--- src/rtl/seg7_pkg.sv ---
`default_nettype none
// ============================================================================
//  Module      : seg7_pkg
//  Description : Shared definitions for the eight-digit seven-segment scan
//                driver: active-low segment patterns {g,f,e,d,c,b,a}, digit
//                count, scan FSM state encoding and an anode helper.
//  Revision    : 1.0 - initial release
// ============================================================================
package seg7_pkg;

    localparam int c_NUM_DIGITS = 8;
    localparam int c_DIGIT_W    = 3;

    // Active-low patterns, bit order {g,f,e,d,c,b,a}
    localparam logic [6:0] c_SEG_0     = 7'h40;
    localparam logic [6:0] c_SEG_1     = 7'h79;
    localparam logic [6:0] c_SEG_2     = 7'h24;
    localparam logic [6:0] c_SEG_3     = 7'h30;
    localparam logic [6:0] c_SEG_4     = 7'h19;
    localparam logic [6:0] c_SEG_5     = 7'h12;
    localparam logic [6:0] c_SEG_6     = 7'h02;
    localparam logic [6:0] c_SEG_7     = 7'h78;
    localparam logic [6:0] c_SEG_8     = 7'h00;
    localparam logic [6:0] c_SEG_9     = 7'h10;
    localparam logic [6:0] c_SEG_DASH  = 7'h3F;
    localparam logic [6:0] c_SEG_BLANK = 7'h7F;

    // Scan FSM: ON drives one anode, GUARD turns every anode off so the
    // segment lines can settle before the next digit is selected.
    typedef enum logic [0:0] {
        ST_ON    = 1'b0,
        ST_GUARD = 1'b1
    } scan_state_t;

    // Active-low one-cold anode vector selecting digit idx
    function automatic logic [7:0] anode_for(input logic [c_DIGIT_W-1:0] idx);
        return ~(8'(8'h01 << idx));
    endfunction

endpackage : seg7_pkg
`default_nettype wire

--- src/rtl/seg7_scan_driver_bcd_to_seg7.sv ---
`default_nettype none
// ============================================================================
//  Module      : bcd_to_seg7
//  Description : Combinational 4-bit code to active-low seven-segment
//                pattern {g,f,e,d,c,b,a}. Codes 0..9 give the decimal
//                glyphs; 10..15 give a dash so a bad converter result is
//                visible rather than silently wrong.
//  Ports       : i_code [3:0] - digit code
//                o_seg  [6:0] - active-low segment pattern
//  Revision    : 1.0 - initial release
// ============================================================================
module bcd_to_seg7
    import seg7_pkg::*;
(
    input  logic [3:0] i_code,
    output logic [6:0] o_seg
);

    always_comb begin
        o_seg = c_SEG_DASH;
        case (i_code)
            4'd0:    o_seg = c_SEG_0;
            4'd1:    o_seg = c_SEG_1;
            4'd2:    o_seg = c_SEG_2;
            4'd3:    o_seg = c_SEG_3;
            4'd4:    o_seg = c_SEG_4;
            4'd5:    o_seg = c_SEG_5;
            4'd6:    o_seg = c_SEG_6;
            4'd7:    o_seg = c_SEG_7;
            4'd8:    o_seg = c_SEG_8;
            4'd9:    o_seg = c_SEG_9;
            default: o_seg = c_SEG_DASH;
        endcase
    end

endmodule : bcd_to_seg7
`default_nettype wire

--- src/rtl/seg7_scan_driver.sv ---
`default_nettype none
// ============================================================================
//  Module      : seg7_scan_driver
//  Description : Time-multiplexed driver for an eight-digit common-anode
//                seven-segment display. Each digit is lit for ON_CYC cycles
//                followed by GUARD_CYC cycles with all anodes off. New data
//                is captured into a shadow register on load and transferred
//                to the display register only at a frame boundary, so a frame
//                never shows a mix of old and new digits.
//  Config      : SEG7_LZB_EN - when defined, leading zeros above both the
//                highest non-zero digit and the lit decimal point are blanked
//                (digit 0 is always shown).
//  Ports       : clk        - system clock
//                reset      - synchronous active-high reset
//                bcd_in     - eight BCD digits, [3:0] = digit 0
//                dp_en      - decimal point enable
//                dp_pos     - digit index carrying the decimal point
//                load       - one-cycle capture strobe
//                an         - anode enables, active-low, an[i] = digit i
//                seg        - segments {g,f,e,d,c,b,a}, active-low
//                dp         - decimal point segment, active-low
//                frame_tick - one-cycle pulse on the first cycle of digit 0
//  Revision    : 1.0 - initial release
// ============================================================================
module seg7_scan_driver
    import seg7_pkg::*;
#(
    parameter int unsigned ON_CYC    = 100000,
    parameter int unsigned GUARD_CYC = 1000
) (
    input  logic        clk,
    input  logic        reset,
    input  logic [31:0] bcd_in,
    input  logic        dp_en,
    input  logic [2:0]  dp_pos,
    input  logic        load,
    output logic [7:0]  an,
    output logic [6:0]  seg,
    output logic        dp,
    output logic        frame_tick
);

    // One counter is shared by both phases, so it is sized for the longer one
    localparam int unsigned c_CNT_MAX = (ON_CYC > GUARD_CYC) ? ON_CYC : GUARD_CYC;
    localparam int          c_CNT_W   = $clog2(c_CNT_MAX + 1);
    localparam logic [c_CNT_W-1:0] c_ON_LAST    = c_CNT_W'(ON_CYC - 1);
    localparam logic [c_CNT_W-1:0] c_GUARD_LAST = c_CNT_W'(GUARD_CYC - 1);
    localparam logic [c_DIGIT_W-1:0] c_LAST_DIGIT = c_DIGIT_W'(c_NUM_DIGITS - 1);

    // ------------------------------------------------------------------
    // Scan FSM state
    // ------------------------------------------------------------------
    scan_state_t          r_state;
    scan_state_t          w_state_nxt;
    logic [c_DIGIT_W-1:0] r_digit;
    logic [c_DIGIT_W-1:0] w_digit_nxt;
    logic [c_CNT_W-1:0]   r_cnt;
    logic [c_CNT_W-1:0]   w_cnt_nxt;
    logic                 w_frame_end;

    // ------------------------------------------------------------------
    // Shadow and display registers
    // ------------------------------------------------------------------
    logic [31:0]          r_shadow_bcd;
    logic                 r_shadow_dp_en;
    logic [c_DIGIT_W-1:0] r_shadow_dp_pos;
    logic [31:0]          r_disp_bcd;
    logic                 r_disp_dp_en;
    logic [c_DIGIT_W-1:0] r_disp_dp_pos;

    logic [3:0]           w_code;
    logic [6:0]           w_seg_dec;
    logic                 w_blank;
    logic                 w_dp_lit;

    always_ff @(posedge clk) begin
        if (reset) begin
            r_state <= ST_ON;
            r_digit <= '0;
            r_cnt   <= '0;
        end else begin
            r_state <= w_state_nxt;
            r_digit <= w_digit_nxt;
            r_cnt   <= w_cnt_nxt;
        end
    end

    always_comb begin
        w_state_nxt = r_state;
        w_digit_nxt = r_digit;
        w_cnt_nxt   = r_cnt + 1'b1;
        w_frame_end = 1'b0;
        case (r_state)
            ST_ON: begin
                if (r_cnt == c_ON_LAST) begin
                    w_state_nxt = ST_GUARD;
                    w_cnt_nxt   = '0;
                end
            end
            ST_GUARD: begin
                if (r_cnt == c_GUARD_LAST) begin
                    w_state_nxt = ST_ON;
                    w_cnt_nxt   = '0;
                    // 3-bit index wraps 7 -> 0 naturally
                    w_digit_nxt = r_digit + 1'b1;
                    w_frame_end = (r_digit == c_LAST_DIGIT);
                end
            end
            default: begin
                w_state_nxt = ST_ON;
                w_digit_nxt = '0;
                w_cnt_nxt   = '0;
            end
        endcase
    end

    // A load coinciding with the frame boundary lands in the shadow only;
    // the display register picks up the shadow contents from before the edge.
    always_ff @(posedge clk) begin
        if (reset) begin
            r_shadow_bcd    <= '0;
            r_shadow_dp_en  <= 1'b0;
            r_shadow_dp_pos <= '0;
            r_disp_bcd      <= '0;
            r_disp_dp_en    <= 1'b0;
            r_disp_dp_pos   <= '0;
        end else begin
            if (load) begin
                r_shadow_bcd    <= bcd_in;
                r_shadow_dp_en  <= dp_en;
                r_shadow_dp_pos <= dp_pos;
            end
            if (w_frame_end) begin
                r_disp_bcd      <= r_shadow_bcd;
                r_disp_dp_en    <= r_shadow_dp_en;
                r_disp_dp_pos   <= r_shadow_dp_pos;
            end
        end
    end

    // ------------------------------------------------------------------
    // Digit decode
    // ------------------------------------------------------------------
    assign w_code   = r_disp_bcd[{r_digit, 2'b00} +: 4];
    assign w_dp_lit = r_disp_dp_en && (r_digit == r_disp_dp_pos);

    bcd_to_seg7 u_bcd_to_seg7 (
        .i_code (w_code),
        .o_seg  (w_seg_dec)
    );

`ifdef SEG7_LZB_EN
    // Highest digit index holding a non-zero code; dash codes count as
    // non-zero so an invalid result is never hidden.
    logic [c_DIGIT_W-1:0] w_hi_nz;

    always_comb begin
        w_hi_nz = '0;
        for (int i = 1; i < c_NUM_DIGITS; i++) begin
            if (r_disp_bcd[i*4 +: 4] != 4'd0) begin
                w_hi_nz = c_DIGIT_W'(i);
            end
        end
    end

    // Keep every digit up to the decimal point so "0.05" style values
    // still show their leading zero before the point.
    assign w_blank = (r_digit != '0) &&
                     (r_digit > w_hi_nz) &&
                     (!r_disp_dp_en || (r_digit > r_disp_dp_pos));
`else
    assign w_blank = 1'b0;
`endif

    // ------------------------------------------------------------------
    // Registered outputs: reflect the state held during the previous cycle
    // ------------------------------------------------------------------
    always_ff @(posedge clk) begin
        if (reset) begin
            an         <= 8'hFF;
            seg        <= c_SEG_BLANK;
            dp         <= 1'b1;
            frame_tick <= 1'b0;
        end else begin
            frame_tick <= (r_state == ST_ON) && (r_digit == '0) && (r_cnt == '0);
            if (r_state == ST_ON) begin
                an  <= anode_for(r_digit);
                seg <= w_blank ? c_SEG_BLANK : w_seg_dec;
                dp  <= ~w_dp_lit;
            end else begin
                an  <= 8'hFF;
                seg <= c_SEG_BLANK;
                dp  <= 1'b1;
            end
        end
    end

endmodule : seg7_scan_driver
`default_nettype wire
--- config.mk ---
export PLATFORM = asap7
export DESIGN_NAME = seg7_scan_driver
export DESIGN_NICKNAME = d
export VERILOG_FILES = /design/src/rtl/seg7_pkg.sv /design/src/rtl/seg7_scan_driver_bcd_to_seg7.sv /design/src/rtl/seg7_scan_driver.sv
export SDC_FILE = /design/constraint.sdc
export NUM_CORES = 1
export LEC_CHECK = 0
export BUFFER_PORTS_ARGS = -buffer_cell BUFx4_ASAP7_75t_R
export CELL_PAD_IN_SITES_DETAIL_PLACEMENT = 0
export CELL_PAD_IN_SITES_GLOBAL_PLACEMENT = 1
export CORE_AREA = 1 1 13.7 12.6
export CORNER = BC
export CTS_BUF_LIST = BUFx8_ASAP7_75t_R
export CTS_CLUSTER_DIAMETER = 50
export DETAILED_ROUTE_END_ITERATION = 6
export DIE_AREA = 0 0 14.7 13.6
export GPL_TIMING_DRIVEN = 0
export PLACE_DENSITY = 0.83
export RECOVER_POWER = 25
export SLEW_MARGIN = 25
export SYNTH_ARGS = -nofsm -noshare
export SYNTH_HDL_FRONTEND = slang
export SYNTH_SLANG_ARGS = --single-unit
export TNS_END_PERCENT = 5
--- constraint.sdc ---
# times in ps, capacitances in fF
create_clock -name clk -period 340 [get_ports clk]
set_clock_uncertainty 15 [all_clocks]
set_input_delay 102 -clock clk [delete_from_list [all_inputs] [get_ports clk]]
set_output_delay 102 -clock clk [all_outputs]
set_load 10 [all_outputs]
--- asap7_excerpts/config.mk ---
# Excerpt of asap7/config.mk
# The design's config.mk overrides what is set with ?=.
export DONT_USE_CELLS          = *x1p*_ASAP7* *xp*_ASAP7*
export DONT_USE_CELLS          += SDF* ICG*
export IO_PLACER_H             ?= M4
export IO_PLACER_V             ?= M5
export MIN_ROUTING_LAYER       ?= M2
export MIN_CLK_ROUTING_LAYER   ?= M4
export MAX_ROUTING_LAYER       ?= M7
--- asap7_excerpts/tech.lef ---
# Excerpt of asap7/lef/asap7_tech_1x_201209.lef
LAYER M2
  TYPE ROUTING ;
  DIRECTION HORIZONTAL ;
  WIDTH 0.018 ;
  PITCH 0.045 0.036 ;
END M2
LAYER M3
  TYPE ROUTING ;
  DIRECTION VERTICAL ;
  PITCH 0.036 ;
  WIDTH 0.018 ;
END M3
LAYER M4
  TYPE ROUTING ;
  DIRECTION HORIZONTAL ;
  PITCH 0.048 ;
  WIDTH 0.024 ;
END M4
LAYER M5
  TYPE ROUTING ;
  DIRECTION VERTICAL ;
  PITCH 0.048 ;
  WIDTH 0.024 ;
END M5
LAYER M6
  TYPE ROUTING ;
  DIRECTION HORIZONTAL ;
  PITCH 0.064 ;
  WIDTH 0.032 ;
END M6
LAYER M7
  TYPE ROUTING ;
  DIRECTION VERTICAL ;
  PITCH 0.064 ;
  WIDTH 0.032 ;
  TYPE ROUTING ;
  DIRECTION VERTICAL ;
END M7
# Excerpt of asap7/lef/asap7sc7p5t_28_R_1x_220121a.lef
SITE asap7sc7p5t
  CLASS CORE ;
  SIZE 0.054 BY 0.270 ;
END asap7sc7p5t
--- asap7_excerpts/setRC.tcl ---
# Excerpt of asap7/setRC.tcl
# kohm/um and fF/um, for estimates until the routed wires are extracted.
set_layer_rc -layer M2 -resistance 4.62311E-02 -capacitance 1.84542E-01
set_layer_rc -layer M3 -resistance 3.63251E-02 -capacitance 1.53955E-01
set_layer_rc -layer M4 -resistance 2.03083E-02 -capacitance 1.89434E-01
set_layer_rc -layer M5 -resistance 1.93005E-02 -capacitance 1.71593E-01
set_layer_rc -layer M6 -resistance 1.18619E-02 -capacitance 1.76146E-01
set_layer_rc -layer M7 -resistance 1.25311E-02 -capacitance 1.47030E-01
set_wire_rc -signal -resistance 3.23151E-02 -capacitance 1.73323E-01
set_wire_rc -clock -resistance 5.13971E-02 -capacitance 1.44549E-01
--- asap7_excerpts/cells.lib ---
/* An excerpt, not the whole library; the values are those that the flow read. It holds, for a
   selection of cell families, the type with the most total area after synthesis of run 1. It also
   covers part of the worst setup path after synthesis of run 1. Delay tables are given for some
   arcs of that path. Units and nominal conditions, the same in each file, are given once. Other
   cells, attributes and tables are omitted. */
/* asap7/lib/NLDM/asap7sc7p5t_INVBUF_RVT_FF_nldm_220122.lib.gz */
library (asap7sc7p5t_INVBUF_RVT_FF_nldm_211120) {
  delay_model : table_lookup;
  capacitive_load_unit (1,ff);
  leakage_power_unit : "1pW";
  time_unit : "1ps";
  voltage_unit : "1V";
  input_threshold_pct_fall : 50;
  input_threshold_pct_rise : 50;
  nom_temperature : 0;
  nom_voltage : 0.77;
  output_threshold_pct_fall : 50;
  output_threshold_pct_rise : 50;
  slew_lower_threshold_pct_fall : 10;
  slew_lower_threshold_pct_rise : 10;
  slew_upper_threshold_pct_fall : 90;
  slew_upper_threshold_pct_rise : 90;
  operating_conditions (PVT_0P77V_0C) {
    process : 1;
    temperature : 0;
    voltage : 0.77;
  }
  lu_table_template (delay_template_7x7_x1) {
    variable_1 : input_net_transition;
    variable_2 : total_output_net_capacitance;
  }
  cell (BUFx3_ASAP7_75t_R) {
    area : 0.08748;
    pin (Y) {
      direction : output;
      function : "A";
      timing () {
        related_pin : "A";
        timing_sense : positive_unate;
        timing_type : combinational;
        cell_fall (delay_template_7x7_x1) {
          index_1 ("5, 10, 20, 40, 80, 160, 320");
          index_2 ("1.44, 2.88, 5.76, 11.52, 23.04, 46.08, 92.16");
          values ( \
            "12.1753, 13.7857, 16.5021, 21.2998, 30.376, 48.2728, 83.9723", \
            "13.7892, 15.4008, 18.1104, 22.91, 31.9999, 49.9048, 85.5989", \
            "16.8735, 18.4813, 21.196, 26.0084, 35.091, 52.977, 88.6855", \
            "21.4569, 23.1935, 26.0286, 30.9357, 40.0614, 57.9568, 93.6266", \
            "27.9178, 29.7985, 32.795, 37.8172, 47.0131, 64.9496, 100.498", \
            "36.7644, 38.8452, 42.1467, 47.4446, 56.6964, 74.5096, 110.114", \
            "49.6091, 51.953, 55.6697, 61.3955, 71.0156, 88.8578, 124.479" \
          );
        }
      }
    }
    pin (A) {
      direction : input;
      capacitance : 0.693513;
    }
  }
  cell (INVx1_ASAP7_75t_R) {
    area : 0.04374;
    leakage_power () {
      value : 32.6162;
    }
    pin (Y) {
      direction : output;
      function : "!A";
    }
    pin (A) {
      direction : input;
      capacitance : 0.683716;
    }
  }
}
/* asap7/lib/NLDM/asap7sc7p5t_OA_RVT_FF_nldm_211120.lib.gz */
library (asap7sc7p5t_OA_RVT_FF_nldm_211120) {
  cell (OA211x2_ASAP7_75t_R) {
    area : 0.11664;
    leakage_power () {
      value : 109.87;
    }
    pin (Y) {
      direction : output;
      function : "(A1 * B * C) + (A2 * B * C)";
    }
    pin (A1) {
      direction : input;
      capacitance : 0.541166;
    }
    pin (A2) {
      direction : input;
      capacitance : 0.570419;
    }
    pin (B) {
      direction : input;
      capacitance : 0.437017;
    }
    pin (C) {
      direction : input;
      capacitance : 0.447261;
    }
  }
}
/* asap7/lib/NLDM/asap7sc7p5t_SIMPLE_RVT_FF_nldm_211120.lib.gz */
library (asap7sc7p5t_SIMPLE_RVT_FF_nldm_250407) {
  lu_table_template (delay_template_7x7) {
    variable_1 : input_net_transition;
    variable_2 : total_output_net_capacitance;
  }
  cell (AND3x1_ASAP7_75t_R) {
    area : 0.08748;
    cell_leakage_power : 64.4823;
    leakage_power () {
      value : 64.4823;
    }
    pin (Y) {
      direction : output;
      function : "(A * B * C)";
    }
    pin (A) {
      direction : input;
      capacitance : 0.653322;
    }
    pin (B) {
      direction : input;
      capacitance : 0.612447;
    }
    pin (C) {
      direction : input;
      capacitance : 0.645417;
    }
  }
  cell (NAND2x1_ASAP7_75t_R) {
    area : 0.08748;
    cell_leakage_power : 73.0228;
    leakage_power () {
      value : 73.0228;
    }
    pin (Y) {
      direction : output;
      function : "(!A) + (!B)";
    }
    pin (A) {
      direction : input;
      capacitance : 1.07898;
    }
    pin (B) {
      direction : input;
      capacitance : 1.08055;
    }
  }
  cell (OR3x1_ASAP7_75t_R) {
    area : 0.08748;
    pin (Y) {
      direction : output;
      function : "(A) + (B) + (C)";
      timing () {
        related_pin : "C";
        timing_sense : positive_unate;
        timing_type : combinational;
        cell_fall (delay_template_7x7) {
          index_1 ("5, 10, 20, 40, 80, 160, 320");
          index_2 ("0.72, 1.44, 2.88, 5.76, 11.52, 23.04, 46.08");
          values ( \
            "19.7481, 22.3152, 26.5745, 33.9556, 47.627, 74.3527, 127.546", \
            "20.6325, 23.1986, 27.4568, 34.8433, 48.5186, 75.2448, 128.466", \
            "22.3352, 24.8895, 29.1497, 36.5426, 50.231, 76.9363, 130.167", \
            "24.8863, 27.5249, 31.9081, 39.4055, 53.1461, 79.8719, 133.097", \
            "28.8688, 31.6153, 36.1276, 43.787, 57.6517, 84.5071, 137.781", \
            "35.5537, 38.5003, 43.2339, 51.0964, 65.1403, 92.0723, 145.468", \
            "46.9844, 50.262, 55.4162, 63.687, 78.1133, 105.19, 158.615" \
          );
        }
      }
    }
    pin (A) {
      direction : input;
      capacitance : 0.653695;
    }
    pin (B) {
      direction : input;
      capacitance : 0.613187;
    }
    pin (C) {
      direction : input;
      capacitance : 0.646268;
    }
  }
}
/* asap7/lib/NLDM/asap7sc7p5t_SEQ_RVT_FF_nldm_220123.lib */
library (asap7sc7p5t_SEQ_RVT_FF_nldm_220123) {
  cell (DFFHQNx1_ASAP7_75t_R) {
    area : 0.2916;
    leakage_power () {
      value : 150.698;
    }
    pin (QN) {
      direction : output;
      function : "IQN";
    }
    pin (CLK) {
      direction : input;
      capacitance : 0.52201;
    }
    pin (D) {
      direction : input;
      capacitance : 0.62135;
    }
    ff (IQN,IQNN) {
      clocked_on : "CLK";
      next_state : "!D";
    }
  }
}
; Word-level counts from Yosys, hierarchy flattened
; Memory sizes are Yosys's and may differ from the RTL's. A register that Yosys moved wholly into a read port is not among the register bits.
; Cells that the tools add are included.
[totals]
reg_bits = 103
rom_bits = 112
input_bits = 39
out_inout_bits = 17
word_cells = 39
memories = 1
[mem_list]
columns = name, words, width, rd, rd_clocked_by_memory_dff, write_ports, line_no
row1 = (name not given), 16, 7, 1, 1, 0, seg7_scan_driver_bcd_to_seg7.sv:21  ; case (i_code)
[op_classes]
n_addsub = 2
n_eq_ne = 4
shift = 2
mux = 8
bitwise_logic = 3
reduce_logical = 7
[op_table]
columns = cell, n
row1 = $mux 17, 2
row2 = $pmux 17 s2, 1
row3 = $shiftx 32x6->4, 1
row4 = $add 17x1->17 const B, 1
row5 = $eq 17x10->1 const B, 1
row6 = $eq 17x17->1 const B, 1
row7 = $logic_not 17->1, 1
row8 = $not 8->8, 1
row9 = $shl 1x3->8 const A, 1
row10 = $mux 1, 4
row11 = $add 3x1->3 const B, 1
row12 = $eq 3x3->1, 1
row13 = $eq 3x3->1 const B, 1
row14 = $logic_and 1x1->1, 3
row15 = $logic_not 3->1, 1
row16 = $not 1->1, 2
row17 = $pmux 1 s2, 1
row18 = $reduce_and 2->1, 1
row19 = $reduce_or 2->1, 1

; Logic depth before layout (Yosys ltp)
; Gate-level depths: netlist of run 1.
[depth]
word_depth = 3
mapped_depth = 9
ltp_nobuf = 7

; By module
; Synthesis of run 1 repeated with hierarchy kept, for this count alone.
[unflattened]
cells_unflattened = 526
hier_area_um2 = 72.623
[modules_own_cells]
columns = module, n_inst, cells_each, area_per_inst_um2, seq_area_each_um2
row1 = seg7_scan_driver, 1, 501, 70.028, 32.076
row2 = bcd_to_seg7, 1, 25, 2.595, 0.000

; Worst setup path before layout of run 1
; Ideal clock, no wire load.
[synth_path]
kind = reg-to-reg
start = register r_cnt[0]
end = register r_cnt[16]
setup_ps = 14.9
t_arrival_ps = 244.5
required_ps = 310.1
path_slack_ps = 65.6
stages_incl_launch_ff = 9
path_buffers = 1
synth_period_minus_slack_ps = 274.4
path_cell_list = DFFHQNx1 > OR5x1 > BUFx3 > OR3x1 > OR3x2 > OR4x1 > OR2x2 > XOR2x2 > AND2x4
[synth_via]
elab_chain_cells = 3
word_cells_on_any_way = 6
cone_classes = 1 x add/sub / 2 x eq/ne / 3 x mux
[synth_lines]
columns = item, line_no
row1 = start: declaration, seg7_scan_driver.sv:57  ; logic [c_CNT_W-1:0] r_cnt;
row2 = start signal: assignment, seg7_scan_driver.sv:84  ; r_cnt <= w_cnt_nxt;
row3 = $add 17x1->17 (tied with other cells), seg7_scan_driver.sv:91  ; w_cnt_nxt = r_cnt + 1'b1;
row4 = "$mux 17, on equally long branches", "seg7_scan_driver.sv:101, seg7_scan_driver.sv:95"
row5 = $pmux 17 s2 *, seg7_scan_driver.sv:93  ; case (r_state)
; Every way passes the cells marked *; elsewhere a longest branch is shown, timed or not.
; A chain may end at the register's enable or synchronous reset.

; Worst setup path in the final report of run 1
; Same ends and word-level chain as after synthesis.

; Use of the excerpt's cells after synthesis of run 1
[synth_cell_usage]
columns = cell, n, total_area_um2
row1 = DFFHQNx1, 110, 32.076
row2 = NAND2x1, 106, 9.273
row3 = OA211x2, 74, 8.631
row4 = INVx1, 61, 2.668
row5 = AND3x1, 22, 1.925
row6 = OR3x1, 9, 0.787
row7 = BUFx3, 5, 0.437
row8 = other types (22), 123, 12.101
row9 = all cells, 510, 67.899

; Worst setup path after synthesis of run 1, arc by arc
; Ideal clock, no wire load.
[synth_path_start]
kind = reg-to-reg
launch_clk_at_ps = 0.0
[synth_arcs]
columns = cell, pins, edges, input_transition_ps, fanout, output_load_fF, arc_delay_ps, t_out_ps
row1 = DFFHQNx1, CLK -> QN, rise -> fall, 0.0, 6, 4.65, 45.5, 45.5
row2 = OR5x1, A -> Y, fall -> fall, 33.0, 1, 0.69, 31.5, 76.9
row3 = BUFx3, A -> Y, fall -> fall, 11.4, 7, 5.21, 18.0, 95.0
row4 = OR3x1, C -> Y, fall -> fall, 11.9, 4, 2.95, 28.0, 122.9
row5 = OR3x2, C -> Y, fall -> fall, 19.5, 5, 3.53, 30.9, 153.8
row6 = OR4x1, D -> Y, fall -> fall, 15.7, 3, 2.25, 32.7, 186.5
row7 = OR2x2, B -> Y, fall -> fall, 17.9, 2, 1.71, 20.6, 207.1
row8 = XOR2x2, B -> Y, fall -> rise, 8.9, 1, 1.09, 24.4, 231.5
row9 = AND2x4, B -> Y, rise -> rise, 8.0, 1, 0.62, 13.0, 244.5
[synth_path_end]
t_arrival_ps = 244.5
required_ps = 310.1
path_slack_ps = 65.6

==> results of run 1 <==
==> how the worst min path moves through the flow <==
stage	slack, ps	cells after the start	end	from
2_1_floorplan	20	1	r_disp_bcd[17]$_SDFFE_PP0P_	r_disp_bcd[17]$_SDFFE_PP0P_
3_3_place_gp	21	1	r_disp_bcd[17]$_SDFFE_PP0P_	r_disp_bcd[17]$_SDFFE_PP0P_
3_5_place_dp	21	1	r_disp_bcd[17]$_SDFFE_PP0P_	r_disp_bcd[17]$_SDFFE_PP0P_
4_1_cts	22	1	r_disp_bcd[17]$_SDFFE_PP0P_	r_disp_bcd[17]$_SDFFE_PP0P_
5_1_grt	24	1	r_disp_bcd[17]$_SDFFE_PP0P_	r_disp_bcd[17]$_SDFFE_PP0P_
6_report	22	1	r_disp_bcd[17]$_SDFFE_PP0P_	r_disp_bcd[17]$_SDFFE_PP0P_
==> cell usage in the layout, fill, tap and decap left out, types with 2 or more instances in the layout <==
master    count
NOR2x1        9
OR5x1         4
BUFx6f        3
NAND2x1     106
BUFx3         5
OAI21x1       3
OA21x2        2
DFFHQNx1    110
AO21x1       14
AND2x2       20
AND3x1       22
INVx1        61
AO22x1        2
AND4x1        3
OA211x2      74
AOI211x1      2
OR2x2        13
BUFx8        10
OR4x1         7
AO33x2        3
INVx3         3
BUFx4        55
AOI21x1       2
OR3x1         9
BUFx2        24
XOR2x2        5
NOR3x1        2
==> registers in the layout (all words and copies together), names as in the netlist <==
register and cells:
r_state 1, r_disp_dp_pos 3, r_disp_bcd 32, r_digit 3
r_shadow_bcd 32, dp 1, r_cnt 17, an 8
frame_tick 1, r_shadow_dp_pos 3, r_disp_dp_en 1, seg 7
r_shadow_dp_en 1
==> per-layer routing <==
layer / GRT usage [%] / vias to the layer above / wire length, µm
M1: - / 1832 / -
M2: 16.3 / 2295 / 491
M3: 14.0 / 148 / 528
M4: 2.90 / 38 / 76
M5: 3.11 / 0 / 41
M6: 0 / 0 / 0
M7: 0 / - / 0
==> through the flow <==
stage | total power, µW | cell area, µm² | util, % | hold WS, ps | std cells
3_3_place_gp | 604 | 76.0 | 53.0 | 21.1 | 649
3_5_place_dp | 605 | 76.0 | 53.0 | 21.5 | 649
4_1_cts | 913 | 78.5 | 54.8 | 21.8 | 665
6_report | 908 | 78.5 | 54.8 | 21.7 | 665
5_1_grt | 931 | 78.5 | 54.8 | 23.6 | 665
2_1_floorplan | 578 | 67.9 | - | 20.1 | 510
==> cells by family (layout without fill, tap and decap cells) <==
logic type | after synthesis | in the layout | share of synthesized area, %
DFF | 110 | 110 | 47.2
buffers and inverters | 94 | 165 | 7.88
and+or+nand+nor | 198 | 198 | 26.3
AOI/OAI and AO/OA | 103 | 103 | 17.4
xor gates and xnor gates | 5 | 5 | 1.18
==> critical path: stages (launching register included) <==
cell,delay (ps)
DFFHQNx1,52
OR5x1,33
BUFx3,19
OR3x1,29
OR3x2,32
OR4x1,34
OR2x2,21
XOR2x2,25
AND2x4,13
==> power by group through the flow <==
stage          Sequential, µW  Clock [µW]  Combinational (µW)
2_1_floorplan             526           0                52.5
3_3_place_gp              527           0                76.9
3_5_place_dp              527           0                77.4
4_1_cts                   511         325                77.6
5_1_grt                   511         339                80.8
6_report                  511         320                77.1
==> layout make-up <==
class | count | area [µm²] | share of cell area [%]
plain buffers | 32 | 2.62 | 3.35
multi-input cells | 306 | 30.5 | 38.8
clock buffers | 10 | 1.75 | 2.23
well taps | 84 | 2.45 | 3.12
inverters | 62 | 2.73 | 3.48
repair buffers | 55 | 5.61 | 7.15
flip-flops and latches | 110 | 32.1 | 40.9
clock inverters | 6 | 0.744 | 0.948
==> summary.txt, run 1 <==
Outcome
  – Status: finished, final reports clean

Final layout
  – Share of layout cells above drive strength 1: about two fifths
  – Total Nets Final: 615
  – P&R area growth vs syn: 15.5%
  – Layout fillers: 758
  – Ant diodes: 0

Timing
  – Slew headroom: 78.4%
  – Final hold vios: 0
  – Max Freq: 3560 MHz
  – Final worst slack: 59.5 ps
  – Least-Margin Pin Slew: 69.0 ps
  – Period utilisation layout: 82.5%
  – Minimum clock period: 281 ps
  – RSZ-0062 raised after global routing: no
  – Setup tns final: 0 ps
  – Slew Limit Fails: 0
  – Endpoints failing setup: 0

Power
  – Leakage: 0.0522 µW
  – Comb pwr share: 8.5%
  – Clk network pwr share: 35.2%
  – Pint: 687 µW
  – P per Cell Area: 11600 nW/µm²
  – Worst-case vdd ir drop: just under 4 mV
  – Switching Fraction: 24.3%
  – Sequential share of power: 56.3%
  – Sw power: 220 µW

Critical path
  – R2R depth: 8
  – Critical Path RT: ~360 ps
  – R2r setup slk: 59 ps
  – Crit. Startpoint: r_cnt[0]$_SDFF_PP0_
  – CP Launch Type: flop
  – Reg-to-Reg Start: r_cnt[0]$_SDFF_PP0_
  – Crit path kind: flop to flop
  – Crit Path Max Fanout: 7
  – R2R Path End: r_cnt[16]$_SDFF_PP0_
  – CP arrival: 302 ps
  – Worst setup path endpoint: r_cnt[16]$_SDFF_PP0_
  – Worst setup EP type: flop

Yosys
  – Syn Std Cell Area: 67.9 µm²
  – Synth Warn #: 1
  – Most frequent cells after synthesis: DFFHQNx1 (110), NAND2x1 (106), OA211x2 (74), INVx1 (61), BUFx2 (24)
  – Net Count, Synth: between 500 and 600
  – Seq/Total Area, Yosys: 47.2%
  – Post-synth top area share: 47.2%
  – Largest area contributor in the netlist: DFFHQNx1
  – Area contributors post-synth: DFFHQNx1 (47%), NAND2x1 (14%), OA211x2 (13%), INVx1 (3.9%), AND3x1 (2.8%)
  – FF+latch count, synth: 110
  – FFs w/ async S/R, synth: 0%
  – Most frequent cell after synthesis: DFFHQNx1
  – Cells after Synth: 510
  – Top FF cell, synth: DFFHQNx1
  – Post-synthesis average cell area: 0.133 µm²
  – Post-synthesis cell type count: 29

Global routing
  – Total grt overflow: 0
  – Vias in the first global route: around 4200
  – First-pass GRT wire length: 1.89 mm
  – Pin count of the biggest net entering global routing: 19
  – Total GRT Usage: 7.40%

Clock tree
  – H-tree depth: 3
  – CTS Buf Count: 9
  – CTS max path bufs: 2
  – Reg clk slew, reported paths: approximately 15 ps
  – Hold buffers post-CTS: 0
  – Clock insertion delay at the later pin of the skew report: roughly 43 ps
  – Postcts setup bufs: 0
  – Sink Count: 110
  – Post_cts resized: 0
  – Root Driver: BUFx8
  – CTS tree: done

Placement
  – Post-DP HPWL: 871 µm
  – Routability-driven placement congestion ratio: around 0.57
  – Pre-CTS setup slack: between 50 and 60 ps
  – IO Port Bufs: 55

Die
  – Die W: around 15 µm
  – Die extent in y: 13.6 µm
  – Core ar.: 143 µm²
  – Initial Utilization: 47.4%
  – Die area: 200 µm²
  – # rows: 42
  – IO Pins: 56

Routing
  – DR DRC count: 0
  – Vias per cell: 6.49
  – Pre-antenna DRT Iters: 4
  – Drt wl/cell: 1.71 µm
  – Vias: 4313
  – Drt total wl: around 1.1 mm
  – Antenna-violating nets left: 0
  – DR iter-0 viols: between 100 and 150

Worst hold path
  – Worst hold path class: flop to flop

Job
  – Max cap viols: 0
No activity file was read; power rests on OpenSTA's default activity.
==> run 2, diff against run 1 <==
- CORE_AREA: 1 1 13.7 12.6 -> 1 1 14.2 13.1
- DIE_AREA: 0 0 14.7 13.6 -> 0 0 15.2 14.1
- PLACE_DENSITY: 0.83 -> 0.8
- clock period: 340 -> 235 ps (I/O delays scaled with it)
==> run 2 against run 1 <==
  * Sequential power grew 44%
  * Hold slack got worse by 0.074 ps
  * Register-to-register slack worse by 82 ps
  * Critical path depth increased by 1
  * First-iteration DRC count rose by 32%
  * Global-route usage is 0.36 points lower
  * Critical path type unchanged
  * The flow now finishes with violations (setup timing)
  * Core utilization shrank 2.9 points
==> summary.txt, run 2 (synthesis results as in run 1) <==
Outcome
  – Status: complete, but fails checks (was finished, final reports clean)
  – Violated checks: setup timing

Critical path
  – Crit path kind: flop to flop (unchanged)
  – Crit Path Max Fanout: 10 (was 7)
  – CP arrival: 278 ps (was 302 ps)
  – R2r setup slk: -22 ps (was 59 ps)
  – Worst setup EP type: flop (unchanged)
  – CP Launch Type: flop (unchanged)
  – Critical Path RT: 255 ps (was 362 ps)

Final layout
  – Final Instance Area: 80.8 µm² (was 78.5 µm²)
  – Post-Layout Cell Count: 689 (was 665)
  – Most common cell after layout, fill and taps aside: DFFHQNx1 (unchanged)
  – P&R area growth vs syn: 18.9% (was 15.5%)
  – Share of layout cells above drive strength 1: 40.6% (was 38.4%)
  – Total Nets Final: 635 (was 615)
  – Commonest cells after routing, fill and taps aside: DFFHQNx1 (109), NAND2x1 (105), OA211x2 (74) (was DFFHQNx1 (110), NAND2x1 (106), OA211x2 (74))
  – Ant diodes: 0 (unchanged)
  – Top Registers: r_disp_bcd x32, r_shadow_bcd x32, r_cnt x17 (unchanged)

Timing
  – Minimum clock period: 257 ps (was 281 ps)
  – Endpoints failing setup: 46 (was 0)
  – Period utilisation layout: 110% (was 82.5%)
  – Slew Limit Fails: 0 (unchanged)
  – Least-Margin Pin Slew: 62.1 ps (was 69.0 ps)
  – Final hold vios: 0 (unchanged)
  – Max Freq: 3890 MHz (was 3560 MHz)
  – Slew headroom: 80.6% (was 78.4%)
  – Final worst slack: -22.3 ps (was 59.5 ps)
  – RSZ-0062 raised after global routing: yes (was no)

Routing
  – Pre-antenna DRT Iters: 4 (unchanged)
  – DR iter-0 viols: 135 (was 102)
  – Antenna-violating nets left: 0 (unchanged)
  – Drt total wl: 1.18 mm (was 1.14 mm)
  – Vias: 4499 (was 4313)
  – Vias per cell: 6.53 (was 6.49)
  – M2 Routed Length: 495 µm (was 491 µm)
  – M3 wire len: 563 µm (was 528 µm)
  – Drt wl/cell: 1.72 µm (was 1.71 µm)
  – DR DRC count: 0 (unchanged)
  – M4 routed WL: 89 µm (was 76 µm)

Die
  – Die area: 214 µm² (was 200 µm²)
  – # rows: 44 (was 42)
  – Die extent in y: 14.1 µm (was 13.6 µm)
  – Initial Utilization: 43.6% (was 47.4%)
  – Die W: 15.2 µm (was 14.7 µm)
  – Core ar.: 156 µm² (was 143 µm²)
  – IO Pins: 56 (unchanged)

Clock tree
  – CTS tree: done (unchanged)
  – Sink Count: 110 (unchanged)
  – CTS Buf Count: 9 (unchanged)
  – Clock insertion delay at the later pin of the skew report: 44 ps (was 43 ps)
  – Root Driver: BUFx8 (unchanged)
  – Hold buffers post-CTS: 0 (unchanged)
  – Reg clk slew, reported paths: 15 ps (about the same)
  – CTS max path bufs: 2 (unchanged)
  – H-tree depth: 3 (unchanged)

Job
  – Max cap viols: 0 (unchanged)

Power
  – Worst-case vdd ir drop: 4.94 mV (was 3.88 mV)
  – P per Cell Area: 16100 nW/µm² (was 11600 nW/µm²)
  – Leakage: 0.0568 µW (was 0.0522 µW)

Placement
  – Post-DP Area: 76.4 µm² (was 76.0 µm²)
  – Inst Count DP: 653 (was 649)
  – Post-DP HPWL: 887 µm (was 871 µm)
  – Routability-driven placement congestion ratio: 0.563 (was 0.574)
  – Pre-CTS setup slack: -45.8 ps (was 55.8 ps)
  – IO Port Bufs: 55 (unchanged)

Global routing
  – First-pass GRT wire length: 1.92 mm (was 1.89 mm)
  – Vias in the first global route: 4287 (was 4239)
  – Total GRT Usage: 7.04% (was 7.40%)
  – Total grt overflow: 0 (unchanged)
  – Pin count of the biggest net entering global routing: 18 (was 19)

Worst hold path
  – Worst hold path class: flop to flop (unchanged)
==> run 2: changes by cell type in the layout (fill, tap and decap cells not counted), sizes merged <==
cell	delta
BUF	+20
CKINVDC	-1
INV	+1
==> run 2: timing repair <==
action	in CTS	in global routing
setup endpoints to repair	46	47
cloned	0	1
setup buffers	13	6
gates resized for setup	6	1
pin swaps	8	5
==> run 2: final cells by class <==
type	count	area, µm²
buffer	32	3.30
clock buffer	10	1.75
clock inverter	6	0.452
fill	808	75.1
inverter	62	2.73
multi-input combinational	306	30.5
sequential	110	32.1
tap	88	2.57
timing repair buffer	75	7.35
==> run 2: path summary, 6_finish.rpt <==
| path | from | endpoint | cells after the start |
|---|---|---|---|
| min | r_disp_bcd[17]$_SDFFE_PP0P_ | r_disp_bcd[17]$_SDFFE_PP0P_ | 1 |
| min reg2reg | r_disp_bcd[17]$_SDFFE_PP0P_ | r_disp_bcd[17]$_SDFFE_PP0P_ | 1 |
| max | r_cnt[2]$_SDFF_PP0_ | r_disp_bcd[5]$_SDFFE_PP0P_ | 9 |
| max reg2reg | r_cnt[2]$_SDFF_PP0_ | r_disp_bcd[5]$_SDFFE_PP0P_ | 9 |
==> run 2: critical path, stage by stage (launching register included) <==
cell,delay [ps]
DFFHQNx1,41
BUFx3,17
OR3x1,22
OR5x1,35
OR3x1,25
OR3x1,27
BUFx6f,20
BUFx12f,17
NAND2x1,8
OA211x2,20
==> run 2: routing by layer <==
metal	GRT usage [%]	vias to the layer above	share of wire (%)
M1	-	1872	-
M2	15.7	2408	42
M3	13.6	182	48
M4	3.22	37	7.5
M5	1.92	0	2.8
M6	0	0	0
M7	0	-	0
==> run 2: where the power goes <==
group / leakage [µW] / total (µW) / switching [µW] / internal, µW
clock network: 0.00183 / 450 / 244 / 206
registers: 0.0175 / 738 / 14.2 / 724
logic: 0.0375 / 115 / 52.5 / 62.8
total: 0.0568 / 1300 / 311 / 993
==> run 2: stage by stage <==
step,utilization [%],TNS [ps],hold WS [ps],power [µW]
2_1_floorplan,-,-835,20.1,837
3_3_place_gp,49.0,-1407,21.2,874
3_5_place_dp,49.0,-1429,21.3,875
4_1_cts,51.4,-790,21.6,1310
5_1_grt,51.8,-982,23.1,1340
6_report,51.8,-766,21.6,1300
